===== src/rtl/cycle_sequencer_pkg.sv =====
// cycle_sequencer_pkg: state encoding, opcode constants and limit helper for the M/T-cycle sequencer
// Shared by cycle_sequencer and its testless clients; CYCLE_SEQ_WAIT_EN is handled in the top.
package cycle_sequencer_pkg;
  typedef enum logic [2:0] {
    SEQ_FETCH,
    SEQ_CB_FETCH,
    SEQ_EXEC,
    SEQ_HALT,
    SEQ_IRQ
  } seq_state_e;
  localparam logic [7:0] OPC_CB_PREFIX = 8'hCB;
  // Instruction length in M-cycles: clamped to 1..max_m, and a CB opcode always spans both fetches.
  function automatic logic [3:0] clamp_limit(input logic [3:0] req, input logic [3:0] max_m, input logic cb);
    logic [3:0] l;
    l = req == 4'd0 ? 4'd1 : req > max_m ? max_m : req;
    return cb && l < 4'd2 ? 4'd2 : l;
  endfunction
endpackage


===== src/rtl/cycle_sequencer_tcount.sv =====
// seq_tcount: T-cycle counter with hold and wrap, carry marks the last T of an M-cycle
// Ports: clock, reset (sync, active-high), clear (force T0), hold (freeze count),
//        t (current T index), carry (advance the M-cycle counter this clock).
module seq_tcount #(
  parameter int T_PER_M = 4,
  localparam int TW = $clog2(T_PER_M)
) (
  input  logic          clock,
  input  logic          reset,
  input  logic          clear,
  input  logic          hold,
  output logic [TW-1:0] t,
  output logic          carry
);
  assign carry = !clear && !hold && t == TW'(T_PER_M - 1);
  always_ff @(posedge clock)
    if (reset || clear) t <= '0;
    else if (!hold) t <= carry ? '0 : t + TW'(1);
endmodule


===== src/rtl/cycle_sequencer.sv =====
// cycle_sequencer: M/T-cycle sequencer for fetch, CB-prefix, execute, HALT and interrupt entry
// Ports: clock, reset (sync, active-high); instruction, m_cycles_req, halt_req from IR/decoder;
//        mem_ready (bus wait), irq_pending, ime; m_cycle, t_cycle, cb, fetch strobes
//        (fetch_addr_ld, fetch_pc_inc, ir_load), instr_done, halted, irq_ack.
// Build option: define CYCLE_SEQ_WAIT_EN to stretch T1 while mem_ready is low; otherwise mem_ready is ignored.
module cycle_sequencer
  import cycle_sequencer_pkg::*;
#(
  parameter int T_PER_M = 4,
  parameter int M_MAX = 6,
  parameter int IRQ_M_CYCLES = 5,
  localparam int MW = $clog2(M_MAX),
  localparam int TW = $clog2(T_PER_M)
) (
  input  logic          clock,
  input  logic          reset,
  input  logic [7:0]    instruction,
  input  logic [3:0]    m_cycles_req,
  input  logic          halt_req,
  input  logic          mem_ready,
  input  logic          irq_pending,
  input  logic          ime,
  output logic [MW-1:0] m_cycle,
  output logic [TW-1:0] t_cycle,
  output logic          cb,
  output logic          fetch_addr_ld,
  output logic          fetch_pc_inc,
  output logic          ir_load,
  output logic          instr_done,
  output logic          halted,
  output logic          irq_ack
);
  seq_state_e state, state_n;
  logic [MW-1:0] m_n;
  logic [3:0] lim;
  logic cb_n, hold, carry, fin, irq_fin, fetch_ph, is_cb;
`ifdef CYCLE_SEQ_WAIT_EN
  assign hold = t_cycle == TW'(1) && !mem_ready;
`else
  logic unused_mem_ready;
  assign unused_mem_ready = mem_ready;
  assign hold = 1'b0;
`endif
  seq_tcount #(.T_PER_M(T_PER_M)) u_tcount (
    .clock(clock),
    .reset(reset),
    .clear(state == SEQ_HALT),
    .hold(hold),
    .t(t_cycle),
    .carry(carry)
  );
  assign is_cb = instruction == OPC_CB_PREFIX;
  assign lim = clamp_limit(m_cycles_req, 4'(M_MAX), cb);
  // >= rather than == keeps m_cycle bounded even if the decoder shrinks the count mid-instruction
  assign fin = carry && ((state == SEQ_FETCH && !is_cb && lim == 4'd1) ||
                         (state == SEQ_CB_FETCH && lim <= 4'd2) ||
                         (state == SEQ_EXEC && 4'(m_cycle) >= lim - 4'd1));
  assign irq_fin = carry && state == SEQ_IRQ && m_cycle == MW'(IRQ_M_CYCLES - 1);
  assign fetch_ph = state == SEQ_FETCH || state == SEQ_CB_FETCH;
  assign fetch_addr_ld = fetch_ph && t_cycle == TW'(0);
  assign fetch_pc_inc = fetch_ph && t_cycle == TW'(1);
  assign ir_load = fetch_ph && t_cycle == TW'(2);
  assign instr_done = fin;
  assign halted = state == SEQ_HALT;
  assign irq_ack = state == SEQ_IRQ && m_cycle == '0 && t_cycle == TW'(0);
  always_comb begin
    state_n = fin ? (irq_pending && ime ? SEQ_IRQ : halt_req ? SEQ_HALT : SEQ_FETCH)
            : irq_fin ? SEQ_FETCH
            : state == SEQ_HALT ? (!irq_pending ? SEQ_HALT : ime ? SEQ_IRQ : SEQ_FETCH)
            : !carry ? state
            : state == SEQ_FETCH ? (is_cb ? SEQ_CB_FETCH : SEQ_EXEC)
            : state == SEQ_CB_FETCH ? SEQ_EXEC : state;
    m_n = fin || irq_fin || state == SEQ_HALT ? '0 : carry ? m_cycle + MW'(1) : m_cycle;
    cb_n = fin ? 1'b0 : carry && state == SEQ_FETCH && is_cb ? 1'b1 : cb;
  end
  always_ff @(posedge clock)
    if (reset) begin
      state <= SEQ_FETCH;
      m_cycle <= '0;
      cb <= 1'b0;
    end else begin
      state <= state_n;
      m_cycle <= m_n;
      cb <= cb_n;
    end
endmodule


===== config.mk =====
export PLATFORM = asap7
export DESIGN_NAME = cycle_sequencer
export DESIGN_NICKNAME = d
export VERILOG_FILES = /design/src/rtl/cycle_sequencer_pkg.sv /design/src/rtl/cycle_sequencer_tcount.sv /design/src/rtl/cycle_sequencer.sv
export SDC_FILE = /design/constraint.sdc
export NUM_CORES = 1
export LEC_CHECK = 0
export BUFFER_PORTS_ARGS = -buffer_cell BUFx2_ASAP7_75t_R
export CORE_UTILIZATION = 50
export CORNER = WC
export CTS_CLUSTER_SIZE = 8
export DETAILED_ROUTE_END_ITERATION = 12
export GPL_TIMING_DRIVEN = 0
export PLACE_DENSITY_LB_ADDON = 0.15
export SLEW_MARGIN = 10
export SYNTH_ARGS = -nofsm -noshare
export SYNTH_HDL_FRONTEND = slang
export SYNTH_SLANG_ARGS = --single-unit

===== constraint.sdc =====
# times in ps, capacitances in fF
create_clock -name clock -period 480 [get_ports clock]
set_input_delay 72 -clock clock [delete_from_list [all_inputs] [get_ports clock]]
set_output_delay 72 -clock clock [all_outputs]
set_load 1 [all_outputs]

==> results.yml, run 1 <==
floorplan:
  initial_core_util_pct: 52.3
  die-area_um2: 45.6
  die_h_um: 6.75
  fp-row-count: 17
  io_pins: 30
  coreArea_um2: 21.6
  chipWidth_um: 6.75
min_path:
  hold_class: "primary input to flop"
setup_path:
  crit_path_cell_trace: "AND2x4 -> AND4x1 -> AO211x2 -> OA211x2 -> NAND2x2 -> INVx1 -> BUFx3"
  rr_startpoint: "state[1]"
  r2r_end: "m_cycle[1]"
  crit_path_max_incr_delay_ps: 99
  crit_path_top_delay_cell: "DFFHQNx1"
  path_class: "flop to primary output"
  crit_family: "simple AND/OR/NAND/NOR gates"
  r2r_slack_ps: 24
  cp.depth: 7
  worst-path-buf-inv: 2
  worst_ep_arrival_time_ps: 394
  endpoint_kind: "primary output"
  required_ps: 408
  startpoint: "state[1]"
  start_kind: "flop"
  crit_end: "instr_done"
  path_max_fanout: 4
  rr_worst_depth: 9
cts:
  cts_max_path_buffers: 2
  ctsHoldBuffers: 0
  cts.htree.levels: 1
  cts_buffers: 3
  cts_num_sinks: 9
  clkSlewWorstSetupHoldPaths_ps: 28
  cts_tree: "built"
  insertion_delay_ps: 59
  cts-root-buf: "BUFx2"
drt:
  totalWireLength_um: 238
  dr.pass1.iters: 2
  drt-m2-wl_um: 86
  post_drt_wl_per_cell_um: 1.37
  antenna_left: 0
  viasPerCell: 5.84
  dr_wl_m3_um: 111
  initialDrtViolationCount: 24
  dr_wl_m4_um: 22
  drc: 0
  num_vias: 1017
timing:
  worst_pin_slew_ps: 71.4
  max_slew_margin_pct: 77.7
  period_share_pct: 97.1
  tns_ps: 0
  fin_skew_ps: 5.25
  final_hold_viol_count: 0
  setup_violations: 0
  period_minus_slack_ps: 466
  max_clock_freq_mhz: 2150
  slew_viol_final: 0
cells_and_area:
  mostFrequentLayoutCells: "44 x BUFx2, 16 x INVx1, 9 x DFFHQNx1"
  finalInstanceArea_um2: 15.7
  drive_above_1_share_pct: 50.0
  layout.nets: 159
  antenna_cells: 0
  final_common_cell: "BUFx2"
  syn_to_final_growth_pct: 39.3
run:
  maxCapViolCount: 0
yosys:
  ys_seq_elements: 9
  synth_cell_types: 29
  synth_seq_area_share_pct: 23.3
  synth.avg_cell_area_um2: 0.119
  syn_inst: 95
  yosysWarnings: 1
  synthesis.area_um2: 11.3
  syn-num-nets: 113
grt:
  grt_pass1_wl_um: 372
  grt_pass1_vias: 944
  grt_max_degree: 10
  busiest_layer: "M2"
  gr-total-overflow: 0
  grt_util_m3_pct: 13.0
  grtUsagem2_pct: 13.3
  grt_usage_pct: 6.67
  use_m4_pct: 2.60
status:
  run_status: "finished, final reports clean"
placed_design:
  hpwl_um: 191
  io_buffers: 28
  gp_congestion: 0.513
  placed_area_um2: 14.3
power:
  p_leak_nw: 226
  p_per_area_mw_per_mm2: 3340
  peakVddDrop_mv: 1.04
-- cells by family after synthesis --
logic type	after synthesis	synth area share (%)
DFF	9	23.3
AOI/OAI and AO/OA	22	22.6
and+or+nand+nor	42	40.1
xor gates and xnor gates	3	4.26
buffers and inverters	19	9.82
-- synthesized netlist by cell type --
library cell	instances	area, µm²
OR4x1	1	0.102
NAND2x1	7	0.612
AND3x4	2	0.408
OR2x2	1	0.0875
OAI21x1	3	0.350
XNOR2x2	2	0.321
NOR2x1	4	0.350
OR5x1	1	0.117
OA211x2	2	0.233
AND2x4	3	0.437
XOR2x2	1	0.160
NOR3x2	1	0.292
OR4x2	1	0.117
AND4x1	3	0.306
BUFx2	2	0.146
DFFHQNx1	9	2.62
OA21x2	3	0.306
AO32x1	1	0.117
OR3x1	4	0.350
AND3x1	7	0.612
AO21x1	7	0.612
BUFx12f	1	0.262
INVx1	16	0.700
AND2x2	4	0.350
AOI21x1	3	0.350
AO211x2	1	0.233
NAND2x2	1	0.146
AND5x1	2	0.233
AOI211x1	2	0.350
-- registers in the layout, indices dropped and copies added (netlist names) --
name        count
m_cycle         3
state           3
u_tcount.t      2
cb              1
-- power breakdown --
part / leakage, nW / switching [mW] / internal [mW] / total (mW)
Combinational: 196 / 0.00679 / 0.00819 / 0.0152
Sequential: 23.6 / 0.000449 / 0.0185 / 0.0190
Clock: 7.07 / 0.00663 / 0.0118 / 0.0184
Total: 226 / 0.0139 / 0.0385 / 0.0526
-- worst min-delay path by stage --
stage	end	slack [ps]	depth (start not counted)	start
finish	state[2]	37	2	reset
global route	state[2]	36	2	reset
CTS	state[2]	38	2	reset
detailed placement	state[2]	103	2	reset
global placement	state[0]	102	1	state[0]
floorplan	state[2]	63	1	reset
-- per-stage QoR --
stage / instances / power (mW) / setup slack (ps) / hold slack, ps / utilization, %
3_5_place_dp: 157 / 0.0337 / 5.60 / 103 / 66.4
3_3_place_gp: 157 / 0.0335 / 7.69 / 102 / 66.4
6_report: 174 / 0.0526 / 13.9 / 37.2 / 72.9
4_1_cts: 168 / 0.0521 / 4.51 / 37.7 / 70.8
5_1_grt: 174 / 0.0539 / -1.06 / 35.8 / 72.9
2_1_floorplan: 95 / 0.0292 / 52.2 / 63.3 / -
-- layout make-up --
class | count | area [µm²]
multi-input cells | 67 | 7.55
well taps | 34 | 0.991
clock buffers | 4 | 0.423
fillers | 111 | 5.85
repair buffers | 41 | 3.02
flip-flops and latches | 9 | 2.62
plain buffers | 3 | 0.408
inverters | 16 | 0.700
-- layer usage --
layer / share of wire [%] / vias up
M7: 0 / -
M6: 0 / 0
M5: 7.1 / 0
M4: 9.2 / 21
M3: 47 / 68
M2: 36 / 512
M1: - / 416
-- what timing repair did --
action                     4_1_cts  5_1_grt
gates resized for setup          0        1
pin swaps                        2        4
setup endpoints to repair        1        1
cloned                           0        0
setup buffers                    7        6
-- worst register-to-register path: cells and delay by family (launching register included) --
kind | cells | stage delay [ps]
AOI/OAI and AO/OA | 2 | 97
buffers and inverters | 2 | 65
DFF | 1 | 100
and+or+nand+nor | 5 | 178
Power figures use the tool's default switching activity.
==> run 2: changes to the inputs <==
Settings changed: CORE_MARGIN from default to 0.75.
==> results.yml, run 2 (synthesis gave the netlist of run 1 again) <==
setup_path:
  path_max_fanout: 6
  endpoint_kind: "primary output"
  crit_family: "simple AND/OR/NAND/NOR gates"
  crit_path_cell_trace: "AND2x4 -> AND4x1 -> AO211x2 -> OA211x2 -> NAND2x2 -> INVx1 -> BUFx3"
  worst-path-buf-inv: 2
  start_kind: "flop"
  worst_ep_arrival_time_ps: 395
  path_class: "flop to primary output"
  crit_path_max_incr_delay_ps: 99
  crit_path_top_delay_cell: "DFFHQNx1"
  required_ps: 408
cts:
  cts-root-buf: "BUFx2"
  cts_max_path_buffers: 2
  cts_buffers: 3
  ctsHoldBuffers: 0
  insertion_delay_ps: 58
  clkSlewWorstSetupHoldPaths_ps: 27
  cts_tree: "built"
  cts_num_sinks: 9
  cts.htree.levels: 1
cells_and_area:
  drive_above_1_share_pct: 49.3
  reg_top3: "m_cycle (3), state (3), u_tcount.t (2)"
  instances_no_fill: 172
  syn_to_final_growth_pct: 38.0
  layout.nets: 157
  mostFrequentLayoutCells: "42 x BUFx2, 16 x INVx1, 9 x DFFHQNx1"
  multi_input_area_um2: 7.55
  finalInstanceArea_um2: 15.6
  final_common_cell: "BUFx2"
  seqCellArea_um2: 2.62
  fill_cells: 126
  antenna_cells: 0
drt:
  dr.pass1.iters: 2
  antenna_left: 0
  num_vias: 1010
  post_drt_wl_per_cell_um: 1.33
  totalWireLength_um: 229
  viasPerCell: 5.87
  drc: 0
  initialDrtViolationCount: 3
floorplan:
  die-area_um2: 39.1
  chipWidth_um: 6.25
  fp-row-count: 17
  initial_core_util_pct: 52.3
  coreArea_um2: 21.6
  die_h_um: 6.25
  io_pins: 30
grt:
  grt_max_degree: 10
  grt_usage_pct: 7.57
  grt_pass1_wl_um: 354
  grt_pass1_vias: 912
  gr-total-overflow: 0
timing:
  period_share_pct: 97.3
  fin_skew_ps: 4.79
  period_minus_slack_ps: 467
  max_clock_freq_mhz: 2140
  slew_viol_final: 0
  setup_violations: 0
  worst_pin_slew_ps: 73.0
  tns_ps: 0
  max_slew_margin_pct: 77.2
  rsz0062_at_grt: "false"
  final_hold_viol_count: 0
placed_design:
  place_inst: 157
  gp_congestion: 0.508
  placed_area_um2: 14.3
  hpwl_um: 178
  io_buffers: 28
power:
  power_mw: 0.0522
  clockPowerShare_pct: 34.7
  p_comb_share_pct: 28.8
  cell_internal_pwr_mw: 0.0384
  p_per_area_mw_per_mm2: 3350
  switchingPower_mw: 0.0135
  switching_share_pct: 26.0
  pwr-share-seq_pct: 36.5
  p_leak_nw: 223
  peakVddDrop_mv: 1.31
run:
  maxCapViolCount: 0
min_path:
  hold_class: "primary input to flop"
status:
  run_status: "finished, final reports clean"
==> run 2: cell types whose count changed in the layout (fill, tap and decap cells not counted), sizes merged <==
cell / change
BUF: -2
==> run 2: final cells by class <==
type,count,share of cell area (%)
plain buffers,3,2.62
inverters,16,4.49
flip-flops and latches,9,16.9
multi-input cells,67,48.5
clock buffers,4,2.72
repair buffers,39,18.4
well taps,34,6.37
==> run 2: power groups by stage <==
stage                     clock network, mW  logic, mW  registers [mW]
after floorplan                           0    0.00945          0.0198
after global placement                    0     0.0136          0.0199
after detailed placement                  0     0.0137          0.0199
after CTS                            0.0183     0.0144          0.0190
after global routing                 0.0190     0.0158          0.0190
final                                0.0181     0.0150          0.0190
==> run 2: path summary, 6_finish.rpt <==
path	cells past startpoint	slack, ps	endpoint	start
setup / recovery	7	13	instr_done	state[1]
hold / removal	2	39	state[2]	reset
hold reg to reg	2	111	cb	cb
setup reg to reg	8	20	state[0]	m_cycle[0]
==> run 2: per-layer routing <==
| layer | wire length [µm] | vias up | GRT usage, % | share of wire, % |
|---|---|---|---|---|
| M7 | 0 | - | 0 | 0 |
| M6 | 0 | 0 | 0 | 0 |
| M5 | 17 | 0 | 4.61 | 7.4 |
| M4 | 20 | 24 | 2.57 | 8.7 |
| M3 | 108 | 57 | 14.3 | 47 |
| M2 | 82 | 516 | 15.7 | 36 |
| M1 | - | 413 | - | - |
==> run 2: what timing repair did <==
action / in CTS / in global routing
resized for setup: 0 / 1
setup buffers: 5 / 6
pin swaps: 1 / 4
cloned: 0 / 0
endpoints found under the setup margin: 1 / 1
==> run 2: metrics by stage <==
step	hold WS (ps)	setup WS (ps)	util [%]
final	39.3	12.7	72.2
after global routing	36.2	0.194	72.2
after CTS	39.1	1.39	70.1
after detailed placement	103	6.18	66.4
after global placement	102	7.92	66.4
after floorplan	63.3	52.2	-
==> run 3: changes to the inputs <==
Settings changed: CORE_MARGIN 0.75 to default, CORE_UTILIZATION 50 to 40.
==> results.yml, run 3 (synthesis gave the netlist of run 1 again) <==
timing:
  fin_skew_ps: 3.89
  tns_ps: 0
  period_share_pct: 97.6
  max_clock_freq_mhz: 2130
  final_hold_viol_count: 0
  worst_pin_slew_ps: 72.2
  max_slew_margin_pct: 77.4
  period_minus_slack_ps: 469
  slew_viol_final: 0
  setup_violations: 0
cts:
  cts_tree: "built"
  cts_buffers: 3
  cts_max_path_buffers: 2
  insertion_delay_ps: 57
  ctsHoldBuffers: 0
  cts_num_sinks: 9
  cts.htree.levels: 1
  cts-root-buf: "BUFx2"
  clkSlewWorstSetupHoldPaths_ps: 28
setup_path:
  crit_path_top_delay_cell: "DFFHQNx1"
  rr_startpoint: "m_cycle[0]"
  crit_path_max_incr_delay_ps: 98
  crit_family: "simple AND/OR/NAND/NOR gates"
  rr_worst_depth: 8
  cp.depth: 7
  start_kind: "flop"
  crit_path_cell_trace: "AND2x4 -> AND4x1 -> AO211x2 -> OA211x2 -> NAND2x2 -> INVx1 -> BUFx3"
  worst-path-buf-inv: 2
  worst_ep_arrival_time_ps: 397
  endpoint_kind: "primary output"
  r2r_slack_ps: 32
  required_ps: 408
  path_class: "flop to primary output"
  path_max_fanout: 4
  r2r_end: "state[0]"
power:
  p_per_area_mw_per_mm2: 2990
  p_leak_nw: 220
  peakVddDrop_mv: 1.08
min_path:
  worstHoldStart: "reset"
  whs_endpoint: "state[2]"
  hold_class: "primary input to flop"
  worstHoldPathCells: 2
cells_and_area:
  syn_to_final_growth_pct: 37.9
  layout.nets: 157
  drive_above_1_share_pct: 49.3
  mostFrequentLayoutCells: "43 x BUFx2, 16 x INVx1, 9 x DFFHQNx1"
  final_common_cell: "BUFx2"
  antenna_cells: 0
  reg_top3: "m_cycle (3), state (3), u_tcount.t (2)"
  instances_no_fill: 176
placed_design:
  gp_congestion: 0.468
  place_inst: 161
  hpwl_um: 194
  io_buffers: 28
drt:
  dr_wl_m4_um: 18
  totalWireLength_um: 236
  viasPerCell: 5.71
  drc: 0
  dr_wl_m3_um: 110
  initialDrtViolationCount: 23
  num_vias: 1005
  antenna_left: 0
  dr.pass1.iters: 2
  post_drt_wl_per_cell_um: 1.34
  drt-m2-wl_um: 87
run:
  maxCapViolCount: 0
grt:
  grt_usage_pct: 5.88
  gr-total-overflow: 0
  grt_pass1_wl_um: 398
  grt_max_degree: 10
  grt_pass1_vias: 1017
floorplan:
  fp-row-count: 19
  die-area_um2: 53.5
  io_pins: 30
  coreArea_um2: 26.9
  die_h_um: 7.31
  initial_core_util_pct: 42.0
  chipWidth_um: 7.31
status:
  run_status: "finished, final reports clean"
[run 3: cell types whose count changed in the layout (fill, tap and decap cells not counted)]
cell / delta
BUFx10: -1
BUFx2: +1
[run 3: worst max path at each step]
stage,end,slack [ps],startpoint
2_1_floorplan,m_cycle[1],52,instruction[4]
3_3_place_gp,instr_done,7,instruction[4]
3_5_place_dp,instr_done,7,instruction[4]
4_1_cts,instr_done,6,state[1]
5_1_grt,instr_done,-2,state[1]
6_report,instr_done,11,state[1]
[run 3: final cells by class]
class	instances	area (µm²)
fill	162	11.3
multi-input combinational	67	7.55
timing repair buffer	39	2.87
sequential	9	2.62
tap	38	1.11
inverter	16	0.700
buffer	3	0.408
clock buffer	4	0.292
[run 3: power breakdown]
| group | internal, mW | switching (mW) |
|---|---|---|
| clock | 0.00655 | 0.00595 |
| combinational | 0.00810 | 0.00670 |
| sequential | 0.0185 | 0.000477 |
[run 3: metrics by stage]
step | setup slack, ps | total power [mW] | cell area (µm²) | utilization, % | hold WS, ps
global placement | 7.14 | 0.0336 | 14.4 | 53.7 | 103
detailed placement | 7.30 | 0.0337 | 14.4 | 53.7 | 103
floorplan | 52.2 | 0.0292 | 11.3 | - | 63.3
CTS | 5.54 | 0.0465 | 15.3 | 56.8 | 36.3
finish | 11.3 | 0.0465 | 15.6 | 57.9 | 37.5
global route | -1.58 | 0.0484 | 15.6 | 57.9 | 34.4
[run 3: timing repair]
action | CTS | global route
endpoints found under the setup margin | 1 | 1
pin swaps | 2 | 3
setup buffers | 7 | 4
gates resized for setup | 0 | 1
[run 3: layer usage]
metal | global-route usage [%] | vias to the layer above | share of wire (%)
M3 | 11.4 | 53 | 47
M6 | 0 | 0 | 0
M2 | 12.1 | 517 | 37
M1 | - | 412 | -
M5 | 3.57 | 0 | 8.1
M7 | 0 | - | 0
M4 | 1.79 | 23 | 7.6
